===== config.mk =====
export PLATFORM = ihp-sg13g2
export DESIGN_NAME = tsense_seq
export DESIGN_NICKNAME = d
export VERILOG_FILES = /design/src/rtl/tsense_seq.sv
export SDC_FILE = /design/constraint.sdc
export NUM_CORES = 1
export LEC_CHECK = 0
export BUFFER_PORTS_ARGS = -buffer_cell sg13g2_buf_2
export CAP_MARGIN = 0
export CORE_UTILIZATION = 54
export DETAILED_ROUTE_END_ITERATION = 16
export GPL_TIMING_DRIVEN = 1
export PLACE_DENSITY = 0.75
export SYNTH_ARGS = -nofsm -noshare
export SYNTH_HDL_FRONTEND = slang
export SYNTH_SLANG_ARGS = --single-unit
export TNS_END_PERCENT = 50

===== constraint.sdc =====
create_clock -name clk -period 1.17 [get_ports clk]
set_input_delay 0.1755 -clock clk [delete_from_list [all_inputs] [get_ports clk]]
set_output_delay 0.1755 -clock clk [all_outputs]
set_load 0.02 [all_outputs]

===== src/rtl/tsense_seq.sv =====
// Temperature-sensor measurement sequencer: settle, gated comparator-high count, registered result.
// Optional build macro TSENSE_AVG_EN averages four consecutive windows into each published result.
module tsense_seq #(
   parameter int unsigned WINDOW = 5907,
   parameter int unsigned SETTLE = 64,
   parameter int unsigned CW     = 8
) (
   input  logic          clk,
   input  logic          rst,
   input  logic          start,
   input  logic          continuous,
   input  logic          voutc,
   output logic          sensor_en,
   output logic          busy,
   output logic [CW-1:0] result,
   output logic          valid,
   output logic          ovf
);

   localparam logic [14:0]   WinLoad = 15'(WINDOW - 1);
   localparam logic [9:0]    SetLoad = 10'(SETTLE - 1);
   localparam logic [CW-1:0] ResMax  = '1;

   typedef enum logic [1:0] {StIdle, StSettle, StCount, StDone} state_e;

   state_e        state_q;
   logic          meta_q;
   logic          vs_q;
   logic [9:0]    set_cnt_q;
   logic [14:0]   win_cnt_q;
   logic [CW:0]   acc_q;
   logic [CW:0]   acc_inc;

   // Accumulator sticks once its top bit is set, i.e. at a true count of 2^CW.
   always_comb begin
      acc_inc = acc_q + {{CW{1'b0}}, (vs_q & ~acc_q[CW])};
   end

`ifdef TSENSE_AVG_EN
   logic [1:0]    win_idx_q;
   logic [CW+2:0] sum_q;
   logic [CW+2:0] sum_win;
   logic [CW:0]   avg;
   logic          ovf_any_q;

   always_comb begin
      sum_win = sum_q + {2'b00, acc_inc};
      avg     = sum_q[CW+2:2];
   end
`endif

   always_ff @(posedge clk) begin
      if (rst) begin
         state_q   <= StIdle;
         meta_q    <= 1'b0;
         vs_q      <= 1'b0;
         set_cnt_q <= '0;
         win_cnt_q <= '0;
         acc_q     <= '0;
         sensor_en <= 1'b0;
         busy      <= 1'b0;
         result    <= '0;
         valid     <= 1'b0;
         ovf       <= 1'b0;
`ifdef TSENSE_AVG_EN
         win_idx_q <= '0;
         sum_q     <= '0;
         ovf_any_q <= 1'b0;
`endif
      end else begin
         meta_q <= voutc;
         vs_q   <= meta_q;
         valid  <= 1'b0;
         unique case (state_q)
            StIdle: begin
               if (start) begin
                  state_q   <= StSettle;
                  set_cnt_q <= SetLoad;
                  sensor_en <= 1'b1;
                  busy      <= 1'b1;
               end
            end
            StSettle: begin
               if (set_cnt_q == '0) begin
                  state_q   <= StCount;
                  win_cnt_q <= WinLoad;
                  acc_q     <= '0;
`ifdef TSENSE_AVG_EN
                  win_idx_q <= '0;
                  sum_q     <= '0;
                  ovf_any_q <= 1'b0;
`endif
               end else begin
                  set_cnt_q <= set_cnt_q - 10'd1;
               end
            end
            StCount: begin
               acc_q <= acc_inc;
               if (win_cnt_q == '0) begin
`ifdef TSENSE_AVG_EN
                  sum_q     <= sum_win;
                  ovf_any_q <= ovf_any_q | acc_inc[CW];
                  if (win_idx_q != 2'd3) begin
                     // Intermediate window: restart the gate without a publish cycle.
                     win_idx_q <= win_idx_q + 2'd1;
                     win_cnt_q <= WinLoad;
                     acc_q     <= '0;
                  end else begin
                     state_q <= StDone;
                  end
`else
                  state_q <= StDone;
`endif
               end else begin
                  win_cnt_q <= win_cnt_q - 15'd1;
               end
            end
            StDone: begin
               valid <= 1'b1;
`ifdef TSENSE_AVG_EN
               result <= avg[CW] ? ResMax : avg[CW-1:0];
               ovf    <= ovf_any_q;
`else
               result <= acc_q[CW] ? ResMax : acc_q[CW-1:0];
               ovf    <= acc_q[CW];
`endif
               if (continuous) begin
                  state_q   <= StCount;
                  win_cnt_q <= WinLoad;
                  acc_q     <= '0;
`ifdef TSENSE_AVG_EN
                  win_idx_q <= '0;
                  sum_q     <= '0;
                  ovf_any_q <= 1'b0;
`endif
               end else begin
                  state_q   <= StIdle;
                  sensor_en <= 1'b0;
                  busy      <= 1'b0;
               end
            end
            default: state_q <= StIdle;
         endcase
      end
   end

endmodule


===== ihp-sg13g2_excerpts/config.mk =====
# Some lines of ihp-sg13g2/config.mk
# A value set with ?= is a default, which the design's own settings replace.
export DONT_USE_CELLS += \
sg13g2_lgcp_1 \
sg13g2_sighold \
sg13g2_slgcp_1 \
sg13g2_dfrbp_2
export IO_PLACER_V ?= Metal2
export IO_PLACER_H ?= Metal3
export CORE_MARGIN ?= 17.5
export PLACE_DENSITY ?= 0.65
export MIN_ROUTING_LAYER    ?= Metal2
export MAX_ROUTING_LAYER    ?= Metal5

===== ihp-sg13g2_excerpts/tech.lef =====
# Some lines of ihp-sg13g2/lef/sg13g2_tech.lef
LAYER Metal1
  TYPE ROUTING ;
  DIRECTION HORIZONTAL ;
  PITCH 0.42 ;
  WIDTH 0.16 ;
END Metal1
LAYER Metal2
  TYPE ROUTING ;
  DIRECTION VERTICAL ;
  PITCH 0.48 ;
  WIDTH 0.20 ;
END Metal2
LAYER Metal3
  TYPE ROUTING ;
  DIRECTION HORIZONTAL ;
  PITCH 0.42 ;
  WIDTH 0.20 ;
END Metal3
LAYER Metal4
  TYPE ROUTING ;
  DIRECTION VERTICAL ;
  PITCH 0.48 ;
  WIDTH 0.20 ;
END Metal4
LAYER Metal5
  TYPE ROUTING ;
  DIRECTION HORIZONTAL ;
  PITCH 0.42 ;
  WIDTH 0.20 ;
END Metal5
# Some lines of ihp-sg13g2/lef/sg13g2_stdcell.lef
SITE CoreSite
  CLASS CORE ;
  SIZE 0.48 BY 3.78 ;
END CoreSite

===== ihp-sg13g2_excerpts/setRC.tcl =====
# Some lines of ihp-sg13g2/setRC.tcl
# Resistance in kohm and capacitance in pF, per um of wire. Final timing uses extracted values instead.
set_layer_rc -layer Metal2 -resistance 2.53519E-03 -capacitance 1.69121E-04
set_layer_rc -layer Metal3 -resistance 1.54329E-03 -capacitance 1.82832E-04
set_layer_rc -layer Metal4 -resistance 6.31424E-04 -capacitance 1.66454E-04
set_layer_rc -layer Metal5 -resistance 6.84051E-04 -capacitance 8.57431E-05
set_wire_rc -signal -resistance 2.07259E-03 -capacitance 1.73072E-04
set_wire_rc -clock -resistance 2.48603E-03 -capacitance 1.44812E-04

===== ihp-sg13g2_excerpts/cells.lib =====
/* An excerpt, not the whole library; the values are those that the flow read. It holds, for a
   selection of cell families, the type with the most total area after synthesis of the first run.
   Some cells of the worst setup path after synthesis of the first run are included. Some of that
   path's arcs have their delay table, with only the index points near the path's slews and loads.
   The other tables are samples, cut to their first index points. Everything else is left out. */
/* ihp-sg13g2/lib/sg13g2_stdcell_typ_1p20V_25C.lib */
library (sg13g2_stdcell_typ_1p20V_25C) {
  delay_model : table_lookup;
  capacitive_load_unit (1,pf);
  leakage_power_unit : "1pW";
  time_unit : "1ns";
  voltage_unit : "1V";
  nom_temperature : 25;
  nom_voltage : 1.2;
  operating_conditions (sg13g2_stdcell_typ_1p20V_25C) {
    process : 1;
    temperature : 25;
    voltage : 1.2;
  }
  power_lut_template (POWER_7x7ds1) {
    variable_1 : input_transition_time;
    variable_2 : total_output_net_capacitance;
  }
  lu_table_template (TIMING_DELAY_7x7ds1) {
    variable_1 : input_net_transition;
    variable_2 : total_output_net_capacitance;
  }
  power_lut_template (passive_POWER_7x1ds1) {
    variable_1 : input_transition_time;
  }
  cell (sg13g2_a21oi_1) {
    area : 9.072;
    cell_leakage_power : 114.477;
    pin (Y) {
      direction : "output";
      function : "!((A1*A2)+B1)";
      timing () {
        related_pin : "A2";
        timing_sense : negative_unate;
        timing_type : combinational;
        cell_fall (TIMING_DELAY_7x7ds1) {
          index_1 ("0.0186, 0.0966");
          index_2 ("0.001, 0.0234");
          values ( \
            "0.0437264, 0.138243", \
            "0.0725252, 0.175583" \
          );
        }
      }
      internal_power () {
        related_pin : "B1";
        rise_power (POWER_7x7ds1) {
          index_1 ("0.0186, 0.0966");
          index_2 ("0.001, 0.0234");
          values ( \
            "0.00220478, 0.00264468", \
            "0.00214634, 0.00240001" \
          );
        }
      }
    }
    pin (A1) {
      direction : "input";
      capacitance : 0.00301392;
    }
    pin (A2) {
      direction : "input";
      capacitance : 0.00304949;
    }
    pin (B1) {
      direction : "input";
      capacitance : 0.00287829;
    }
  }
  cell (sg13g2_and2_1) {
    area : 9.072;
    pin (X) {
      direction : "output";
      function : "(A*B)";
      timing () {
        related_pin : "A";
        timing_sense : positive_unate;
        timing_type : combinational;
        cell_fall (TIMING_DELAY_7x7ds1) {
          index_1 ("0.0186, 0.0966");
          index_2 ("0.001, 0.0234, 0.039");
          values ( \
            "0.0563805, 0.112298, 0.147222", \
            "0.0899375, 0.147249, 0.182314" \
          );
        }
      }
    }
    pin (A) {
      direction : "input";
      capacitance : 0.00254256;
    }
    pin (B) {
      direction : "input";
      capacitance : 0.00253612;
    }
  }
  cell (sg13g2_buf_8) {
    area : 23.5872;
    pin (X) {
      direction : "output";
      function : "A";
      timing () {
        related_pin : "A";
        timing_sense : positive_unate;
        timing_type : combinational;
        cell_rise (TIMING_DELAY_7x7ds1) {
          index_1 ("0.0186, 0.0966, 0.174");
          index_2 ("0.001, 0.1872, 0.312");
          values ( \
            "0.0558704, 0.128711, 0.172578", \
            "0.0936785, 0.167695, 0.211413", \
            "0.118276, 0.194256, 0.23788" \
          );
        }
      }
    }
    pin (A) {
      direction : "input";
      capacitance : 0.00856578;
    }
  }
  cell (sg13g2_dfrbpq_1) {
    area : 48.9888;
    cell_leakage_power : 510.516;
    pin (Q) {
      direction : "output";
      function : "IQ";
      timing () {
        related_pin : "CLK";
        timing_sense : non_unate;
        timing_type : rising_edge;
        cell_rise (TIMING_DELAY_7x7ds1) {
          index_1 ("0.0186, 0.0966, 0.174");
          index_2 ("0.001, 0.0234");
          values ( \
            "0.156312, 0.221556", \
            "0.193883, 0.259702", \
            "0.219552, 0.28525" \
          );
        }
      }
    }
    pin (CLK) {
      direction : "input";
      capacitance : 0.00276968;
      internal_power () {
        rise_power (passive_POWER_7x1ds1) {
          index_1 ("0.0186, 0.0966");
          values ( \
            "0.0110468, 0.0106605" \
          );
        }
      }
    }
    pin (D) {
      direction : "input";
      capacitance : 0.00141962;
    }
    pin (RESET_B) {
      direction : "input";
      capacitance : 0.00508666;
    }
    ff (IQ,IQN) {
      clear : "RESET_B'";
      clocked_on : "CLK";
      next_state : "D";
    }
  }
  cell (sg13g2_nand2_1) {
    area : 7.2576;
    cell_leakage_power : 81.2456;
    pin (Y) {
      direction : "output";
      function : "!(A*B)";
    }
    pin (A) {
      direction : "input";
      capacitance : 0.00288593;
    }
    pin (B) {
      direction : "input";
      capacitance : 0.00297812;
    }
  }
  cell (sg13g2_nor3_1) {
    area : 9.072;
    cell_leakage_power : 95.0841;
    pin (Y) {
      direction : "output";
      function : "!(A+B+C)";
    }
    pin (A) {
      direction : "input";
      capacitance : 0.00301098;
    }
    pin (B) {
      direction : "input";
      capacitance : 0.00302226;
    }
    pin (C) {
      direction : "input";
      capacitance : 0.00289876;
    }
  }
  cell (sg13g2_o21ai_1) {
    area : 9.072;
    cell_leakage_power : 126.64;
    pin (Y) {
      direction : "output";
      function : "!((A1+A2)*B1)";
    }
    pin (A1) {
      direction : "input";
      capacitance : 0.00337155;
    }
    pin (A2) {
      direction : "input";
      capacitance : 0.0033406;
    }
    pin (B1) {
      direction : "input";
      capacitance : 0.00320963;
    }
  }
}

# The excerpt's cells in the synthesized netlist of the first run
# cell_type n area_um2
set synth_cells_by_type {}
lappend synth_cells_by_type {dfrbpq_1 49 2400.5}
lappend synth_cells_by_type {a21oi_1 36 326.6}
lappend synth_cells_by_type {nor3_1 28 254.0}
lappend synth_cells_by_type {o21ai_1 21 190.5}
lappend synth_cells_by_type {nand2_1 22 159.7}
lappend synth_cells_by_type {and2_1 8 72.6}
lappend synth_cells_by_type {buf_8 2 47.2}
lappend synth_cells_by_type {{types not in the excerpt (23)} 126 1226.4}
lappend synth_cells_by_type {total 292 4677.4}

# Worst setup path after synthesis of the first run, arc by arc
# Ideal clock, no wire load.
dict set report synth_launch {
  path_kind {register to register}
  launch_clk_at_ns 0.0000
}
# cell_type pins edge_in_out in_slew_ns fanout load_cap_pF arc_delay_ns
set synth_arcs {}
lappend synth_arcs {dfrbpq_1 CLK->Q rise->rise 0.0000 1 0.0087 0.1698}
lappend synth_arcs {buf_8 A->X rise->rise 0.0467 8 0.0230 0.0782}
lappend synth_arcs {nor2b_2 B_N->Y rise->rise 0.0262 9 0.0274 0.1603}
lappend synth_arcs {nand4_1 D->Y rise->fall 0.1343 1 0.0036 0.1383}
lappend synth_arcs {buf_4 A->X fall->fall 0.0930 7 0.0203 0.1117}
lappend synth_arcs {and2_1 A->X fall->fall 0.0327 1 0.0036 0.0688}
lappend synth_arcs {buf_4 A->X fall->fall 0.0249 6 0.0228 0.0806}
lappend synth_arcs {buf_8 A->X fall->fall 0.0324 10 0.0323 0.0807}
lappend synth_arcs {o21ai_1 A1->Y fall->rise 0.0280 1 0.0031 0.0850}
lappend synth_arcs {a21oi_1 A2->Y rise->fall 0.0715 1 0.0014 0.0652}
dict set report synth_path_end {
  arrival_ns 1.0385
  required_ns 1.0439
  setup_slack_ns 0.0053
}

==> flow_metrics.tcl, run 1 <==
set metrics [dict create \
    crit_fanout 4 \
    cts_hold_buf 0 \
    fin_crit_sh_pct 94.8 \
    dpl.hpwl_um 5860 \
    ys_ff_latch 49 \
    status "completed" \
    dr.pass1.iters 4 \
    critPathKind "flip-flop to flip-flop" \
    syn_area_um2 4680 \
    pre_cts_ws_ns 0.0256 \
    row_count 24 \
    synth_cell_type_count 30 \
    cts_tree "built" \
    synth_common_cells "dfrbpq_1, a21oi_1, nor2_1" \
    synth_top_area_share_pct 51.3 \
    r2r_cells 5 \
    critPathSlowestCell "or4_1" \
    drive_above_1_share_pct 11.9 \
    required_ns 1.25 \
    grtUsageTotal_pct 6.65 \
    drt-total-wl_um 7680 \
    p_leak_nw 190 \
    fmax_ghz 0.902 \
    drt_iter0_markers 117 \
    worst_pin_slew_ns 0.196 \
    design.core.area_um2 8400 \
    antenna_left 0 \
    clock_path_buffers 2 \
    hold_viol_final 0 \
    place_congestion 0.449 \
    hold_end "meta_q" \
    final.setup_skew_ns 0.00786 \
    reg2reg_slack_ns 0.06 \
    viasPerCell 5.51 \
    route.detailed.drc 0 \
    max-cap-violations 0 \
    antenna_found_initial 0 \
    grt_max_degree 9 \
    finalPower_mw 3.84 \
    clock_sinks 49 \
    cp-start-kind "flip-flop" \
    ys_seq_area_share_pct 51.3 \
    tap_cells 0 \
    holdPathStages 2 \
    io_pins 17 \
    synth_area_leaders "dfrbpq_1, a21oi_1, nor3_1" \
    yosysWarningCount 1 \
    synth-main-ff-cell "dfrbpq_1" \
    arrival_ns 1.19 \
    worstPathCellList "or4_1 -> nor4_2 -> buf_1 -> o21ai_1 -> a221oi_1" \
    synth.most_common_cell "dfrbpq_1" \
    grt_remaining_overflow 0 \
    avgSynthCellArea_um2 16.0 \
    slew_violations 0 \
    max_stage_delay_ns 0.27 \
    hold_class "primary input to flip-flop" \
    num_vias 2270 \
    drv_fanout 0 \
    setup_viol 0 \
    die-area_um2 16400 \
    timing.hold.ws_ns 0.0927 \
    antenna_cells 0 \
    layout_setup_ws_ns 0.0612 \
    r2r-end "win_cnt_q[6]" \
    worstSetupEndpointType "flip-flop" \
    clock_latency_ns 0.23 \
    power.density_nw_per_um2 677 \
    yosys.area.top_type "dfrbpq_1" \
    fin_util_pct 67.5 \
    hold_start "voutc" \
    wire_per_inst_um 18.6 \
    start_util_pct 55.7 \
    io_buffers 16 \
    min_period_ns 1.11 \
    grt_first_pass_wirelength_um 12600 \
    die_h_um 128 \
    grt_pass1_vias 2252 \
    ir_drop_uv 5950 \
    grt_setup_unrepaired "true" \
    nets 412 \
    syn_to_final_growth_pct 21.3 \
    syn-instance-count 292 \
    htreeDepth 3 \
    relSlewSlack_pct 92.2 \
    clkSlewWorstSetupHoldPaths_ns 0.05 \
    r2r-start "win_cnt_q[6]" \
    numCtsBuffers 9 \
    cts_root_buffer "buf_4" \
    die_w_um 128 \
]
[logic make-up (layout without fill, tap and decap cells)]
logic type      after synthesis  after routing  synth area share, %
compound gates               65             65                 13.1
xor+xnor                      3              3                0.931
buf+inv                      23             95                 4.15
flops                        49             49                 51.3
mux                           1              1                0.388
other cells                   1             49                0.155
simple gates                150            150                 29.9
[where the power goes]
part / internal (mW) / switching, mW
Sequential: 2.40 / 0.0531
Clock: 0.302 / 0.380
Combinational: 0.297 / 0.412
[layer usage]
metal   global-route usage, %  vias to the layer above  routed length, um
Metal5                      0                        -                  0
Metal4                      0                        0                189
Metal3                   10.4                       44               3270
Metal2                   17.0                      968               4220
Metal1                      -                     1258                  -
[worst max path at each step]
stage | start | endpoint | slack (ns) | cells past startpoint
CTS | set_cnt_q[7] | acc_q[0] | 0.007 | 6
finish | win_cnt_q[6] | win_cnt_q[6] | 0.06 | 5
detailed placement | set_cnt_q[6] | acc_q[0] | 0.03 | 6
global placement | set_cnt_q[6] | win_cnt_q[5] | 0.02 | 6
floorplan | state_q[0] | win_cnt_q[7] | 0.005 | 9
global route | set_cnt_q[6] | acc_q[2] | -0.05 | 6
[critical path, delay by kind of cell, from the launching register on]
family	cells	cell delay, ns
flops	1	0.20
simple gates	2	0.44
buf+inv	1	0.12
compound gates	2	0.22
[cells in the final DEF (no fill, tap or decap), types with 7 or more instances in the layout]
cell      instances
nor3_1           28
or3_1             9
nor2_1           33
nand3_1          10
buf_2            25
and2_1            7
nand2_1          21
inv_1            18
o21ai_1          21
tiehi            49
a21oi_1          35
buf_1            39
buf_4            11
dfrbpq_1         49
[through the flow]
| step | instances | cell area [um^2] | TNS (ns) |
|---|---|---|---|
| 2_1_floorplan | 340 | 5030 | 0 |
| 3_3_place_gp | 392 | 5430 | 0 |
| 3_5_place_dp | 392 | 5430 | 0 |
| 4_1_cts | 408 | 5590 | 0 |
| 5_1_grt | 412 | 5670 | -0.426 |
| 6_report | 412 | 5670 | 0 |
[registers in the layout, indices dropped and copies added (netlist names)]
signal,count
win_cnt_q,15
set_cnt_q,10
acc_q,9
result,8
state_q,2
busy,1
meta_q,1
ovf,1
valid,1
vs_q,1
[cell type report]
cell class / count / area, um^2
clock buffer: 9 / 131
clock inverter: 7 / 38.1
fill: 448 / 2730
inverter: 11 / 59.9
multi-input combinational: 219 / 2100
sequential: 49 / 2400
tie: 49 / 356
timing repair buffer: 68 / 586
[timing repair]
action,in CTS,in global routing
gates resized for setup,0,11
setup endpoints to repair,0,25
setup buffers,0,4
(Power assumes the default switching activity.)
==> run 2, diff against run 1 <==
--- a/config.mk
+++ b/config.mk
@@ -11,6 +11,8 @@
 export DETAILED_ROUTE_END_ITERATION = 16
 export GPL_TIMING_DRIVEN = 1
 export PLACE_DENSITY = 0.75
+export RECOVER_POWER = 50
+export REMOVE_ABC_BUFFERS = 1
 export SYNTH_ARGS = -nofsm -noshare
 export SYNTH_HDL_FRONTEND = slang
 export SYNTH_SLANG_ARGS = --single-unit
==> constraint.sdc (replaced) <==
create_clock -name clk -period 1 [get_ports clk]
set_input_delay 0.15 -clock clk [delete_from_list [all_inputs] [get_ports clk]]
set_output_delay 0.15 -clock clk [all_outputs]
set_load 0.02 [all_outputs]
==> run 2 against run 1 <==
  * The run now ends with setup timing unresolved
  * Register-to-register slack got worse by 0.21 ns
  * Clock-buffer cell count is the same
  * Non-clock buffer count is 43 higher
  * Clock skew down 0.0029 ns
  * Via count up 10%
  * Fmax is 3.2% lower
==> flow_metrics.tcl, run 2 (same netlist as run 1, synthesis figures left out) <==
set metrics [dict create \
    r2r-start "set_cnt_q[9]" \
    place_congestion 0.436 \
    dpl.hpwl_um 6520 \
    cts_hold_buf 0 \
    drv_fanout 0 \
    dr.pass1.iters 4 \
    failed_checks "setup timing" \
    drive_above_1_share_pct 15.2 \
    slew_violations 0 \
    clock_path_buffers 2 \
    hold_class "primary input to flip-flop" \
    tap_cells 0 \
    worstSetupEndpointType "flip-flop" \
    timing.hold.ws_ns 0.0691 \
    fin_util_pct 72.8 \
    viasPerCell 5.49 \
    numCtsBuffers 9 \
    grt_pass1_vias 2487 \
    clkSlewWorstSetupHoldPaths_ns 0.05 \
    pre_cts_ws_ns -0.170 \
    p_leak_nw 171 \
    drt_iter0_markers 136 \
    relSlewSlack_pct 88.4 \
    min_period_ns 1.15 \
    htreeDepth 3 \
    wl_metal3_um 3540 \
    r2r_cells 7 \
    syn_to_final_growth_pct 30.8 \
    grtUsageTotal_pct 7.65 \
    nets 455 \
    holdPathStages 2 \
    die_h_um 128 \
    mostFrequentLayoutCell "buf_1" \
    route.detailed.drc 0 \
    setup_viol 35 \
    antenna_found_initial 0 \
    status "finished, violations left" \
    fin_crit_sh_pct 115 \
    cp-start-kind "flip-flop" \
    row_count 24 \
    final.setup_skew_ns 0.00495 \
    antenna_cells 0 \
    hold_viol_final 0 \
    antenna_left 0 \
    cts_root_buffer "buf_4" \
    die-area_um2 16400 \
    hold_start "voutc" \
    die_w_um 128 \
    io_buffers 16 \
    max-cap-violations 0 \
    critPathKind "flip-flop to flip-flop" \
    cts_tree "built" \
    r2r-end "acc_q[4]" \
    top_register "win_cnt_q" \
    design.core.area_um2 8400 \
    drt-total-wl_um 8550 \
    finalPower_mw 4.67 \
    arrival_ns 1.26 \
    highest-signal-layer "Metal4" \
    layout_common_cells "buf_1, tiehi, dfrbpq_1" \
    hold_end "meta_q" \
    worst_pin_slew_ns 0.290 \
    grt_max_degree 9 \
    grt_setup_unrepaired "true" \
    fmax_ghz 0.873 \
    io_pins 17 \
    metal2_length_um 4750 \
    crit_fanout 6 \
    required_ns 1.11 \
    ir_drop_uv 9670 \
    clock_latency_ns 0.23 \
    wl_metal4_um 254 \
    largest_reg_flops 15 \
    wire_per_inst_um 18.8 \
    reg_top3 "win_cnt_q (15), set_cnt_q (10), acc_q (9)" \
    grt_remaining_overflow 0 \
    grt_first_pass_wirelength_um 14100 \
    start_util_pct 55.7 \
    power.density_nw_per_um2 764 \
    layout_setup_ws_ns -0.146 \
    num_vias 2498 \
    clock_sinks 49 \
    reg2reg_slack_ns -0.15 \
]
[run 2: changes by cell type in the layout (fill, tap and decap cells not counted), sizes merged]
cell	before	now
buf	77	120
[run 2: area by class of cell]
type                       instances  area [um^2]
clock buffer                       9          131
clock inverter                     7         38.1
fill                             411         2290
inverter                          11         61.7
multi-input combinational        219         2150
sequential                        49         2410
tie                               49          356
timing repair buffer             111          967
[run 2: timing repair]
| action | in CTS | in global routing |
|---|---|---|
| setup buffers | 8 | 5 |
| pin swaps | 28 | 13 |
| setup endpoints to repair | 34 | 35 |
| resized for setup | 19 | 14 |
[run 2: worst max-delay path, cell delays in order (launching register included)]
cell and delay [ns]:
dfrbpq_2 0.20, nor4_2 0.16, nand4_1 0.13, buf_2 0.12, and2_2 0.12, buf_8 0.09, or3_1 0.12, a21oi_1 0.07
[run 2: routing by layer]
layer | global-route usage [%] | up-vias
Metal1 | - | 1341
Metal2 | 20.1 | 1099
Metal3 | 11.5 | 58
Metal4 | 0 | 0
Metal5 | 0 | -
[run 2: worst max-delay path by stage]
stage                       endpoint          from  slack [ns]  depth (start not counted)
after floorplan             acc_q[3]    state_q[0]       -0.29                          5
after global placement      acc_q[4]  set_cnt_q[6]        -0.1                          7
after detailed placement    acc_q[3]  set_cnt_q[6]       -0.17                          7
after CTS                   acc_q[4]  set_cnt_q[9]       -0.13                          7
after global routing      state_q[0]  set_cnt_q[9]       -0.22                          8
final                       acc_q[4]  set_cnt_q[9]       -0.15                          7
[run 2: stage by stage]
step           setup TNS, ns  instance area [um^2]  instances
2_1_floorplan          -4.75                  4890        328
3_3_place_gp           -1.58                  5750        427
3_5_place_dp           -3.25                  5750        427
4_1_cts                -2.75                  6070        451
5_1_grt                -5.74                  6120        455
6_report               -3.16                  6120        455
[run 2: where the power goes]
part / internal (mW) / switching, mW / total, mW
Combinational: 0.468 / 0.545 / 1.01
Clock: 0.353 / 0.444 / 0.797
Sequential: 2.81 / 0.0555 / 2.86
Total: 3.63 / 1.04 / 4.67
==> run 3, diff against run 2 <==
--- a/config.mk
+++ b/config.mk
@@ -10,6 +10,7 @@
 export CORE_UTILIZATION = 54
 export DETAILED_ROUTE_END_ITERATION = 16
 export GPL_TIMING_DRIVEN = 1
+export HOLD_SLACK_MARGIN = 0.15
 export PLACE_DENSITY = 0.75
 export RECOVER_POWER = 50
 export REMOVE_ABC_BUFFERS = 1
==> run 3 against run 2 <==
  * The run still ends with setup timing unresolved
  * Final cell count up 0.22%
  * Non-clock buffer count rose by 1
  * Largest power group unchanged
  * Via count down 0.12%
  * Highest routed layer unchanged
  * Register-to-register slack about the same
  * Die area stayed put
  * Routed wire length is essentially flat
  * First-iteration DRC count increased by 0.74%
==> flow_metrics.tcl, run 3 (same netlist as run 1, synthesis figures left out) <==
set metrics [dict create \
    fin_util_pct 73.0 \
    dpl.hpwl_um 6520 \
    wl_metal4_um 232 \
    start_util_pct 55.7 \
    status "finished, violations left" \
    worstSetupEndpointType "flip-flop" \
    pwr-share-clk_pct 17.0 \
    die-area_um2 16400 \
    failed_checks "setup timing" \
    top_register "win_cnt_q" \
    clock_sinks 49 \
    worstPathCellList "nor4_2 -> nand4_1 -> buf_2 -> and2_2 -> buf_8 -> or3_1 -> a21oi_1" \
    cts_tree "built" \
    slew_violations 0 \
    clock_path_buffers 2 \
    clock_latency_ns 0.23 \
    io_pins 17 \
    clkSlewWorstSetupHoldPaths_ns 0.05 \
    fmax_ghz 0.875 \
    drv_fanout 0 \
    place_congestion 0.436 \
    crit_family "simple AND/OR/NAND/NOR gates" \
    seq_power_share_pct 61.2 \
    power.density_nw_per_um2 762 \
    numCtsBuffers 9 \
    drt-total-wl_um 8550 \
    crit_fanout 6 \
    hold_class "primary input to flip-flop" \
    num_vias 2495 \
    die_h_um 128 \
    crit_buf_inv 2 \
    viasPerCell 5.47 \
    critPathKind "flip-flop to flip-flop" \
    dpl.cell_count 427 \
    hold_viol_final 0 \
    grt_pass1_vias 2493 \
    largest_reg_flops 15 \
    grt_remaining_overflow 0 \
    nets 456 \
    dr.pass1.iters 4 \
    wl_metal3_um 3530 \
    htreeDepth 3 \
    grtUsageTotal_pct 7.65 \
    io_buffers 16 \
    syn_to_final_growth_pct 31.2 \
    tap_cells 0 \
    min_period_ns 1.14 \
    wire_per_inst_um 18.8 \
    arrival_ns 1.25 \
    cts_root_buffer "buf_4" \
    die_w_um 128 \
    max_stage_delay_ns 0.20 \
    p_sw_share_pct 22.3 \
    p_leak_nw 170 \
    antenna_left 0 \
    grt_setup_unrepaired "true" \
    fin_cells 456 \
    mostFrequentLayoutCell "buf_1" \
    cp-start-kind "flip-flop" \
    p_switching_mw 1.04 \
    drive_above_1_share_pct 15.4 \
    setup_viol 35 \
    highest-signal-layer "Metal4" \
    layout_common_cells "buf_1, tiehi, dfrbpq_1" \
    p_comb_share_pct 21.7 \
    grt_first_pass_wirelength_um 14100 \
    row_count 24 \
    finalPower_mw 4.68 \
    design.core.area_um2 8400 \
    antenna_cells 0 \
    worst_pin_slew_ns 0.290 \
    required_ns 1.11 \
    grt_max_degree 9 \
    layout_setup_ws_ns -0.143 \
    ir_drop_uv 9660 \
    drt_iter0_markers 137 \
    metal2_length_um 4790 \
    timing.hold.ws_ns 0.183 \
    fin_crit_sh_pct 114 \
    nFillCells 408 \
    reg_top3 "win_cnt_q (15), set_cnt_q (10), acc_q (9)" \
    p_int_mw 3.63 \
    critPathSlowestCell "dfrbpq_2" \
    setup_tns_ns -3.07 \
    antenna_found_initial 0 \
    route.detailed.drc 0 \
    max-cap-violations 0 \
    final.setup_skew_ns 0.00455 \
    relSlewSlack_pct 88.5 \
]
run 3: worst paths after layout:
path,from,end,slack (ns),cells past startpoint
min reg2reg,meta_q,vs_q,0.26,1
max reg2reg,set_cnt_q[9],acc_q[4],-0.14,7
max,set_cnt_q[9],acc_q[4],-0.14,7
min,continuous,win_cnt_q[14],0.18,4
run 3: repair_timing:
action,in CTS,in global routing
setup endpoints to repair,34,35
hold endpoints to repair,1,0
setup buffers,8,5
gates resized for setup,19,14
pin swaps,28,13
hold buffers,1,0
run 3: through the flow:
stage	setup slack [ns]	area, um^2
2_1_floorplan	-0.295	4890
3_3_place_gp	-0.0990	5750
3_5_place_dp	-0.170	5750
4_1_cts	-0.126	6090
5_1_grt	-0.215	6140
6_report	-0.143	6140
run 3: power groups by stage:
stage / registers (mW) / logic [mW] / clock network, mW
2_1_floorplan: 2.92 / 0.462 / 0
3_3_place_gp: 2.89 / 0.880 / 0
3_5_place_dp: 2.89 / 0.900 / 0
4_1_cts: 2.86 / 0.958 / 0.823
5_1_grt: 2.87 / 1.12 / 0.899
6_report: 2.86 / 1.02 / 0.796
run 3: layer usage:
layer,vias to the layer above,track usage [%]
Metal4,0,0
Metal2,1099,20.1
Metal3,53,11.6
Metal1,1343,-
Metal5,-,0
run 3: tightest hold or removal path, cell delays in order:
cell and delay (ns):
buf_2 0.06, a21oi_1 0.09, nand3_1 0.05, a21oi_1 0.03
run 3: layout make-up:
type | count | area (um^2) | share of cell area (%)
timing repair buffer | 112 | 985 | 16.1
sequential | 49 | 2410 | 39.3
inverter | 11 | 61.7 | 1.01
clock buffer | 9 | 131 | 2.13
multi-input combinational | 219 | 2150 | 35.1
clock inverter | 7 | 38.1 | 0.621
tie | 49 | 356 | 5.80
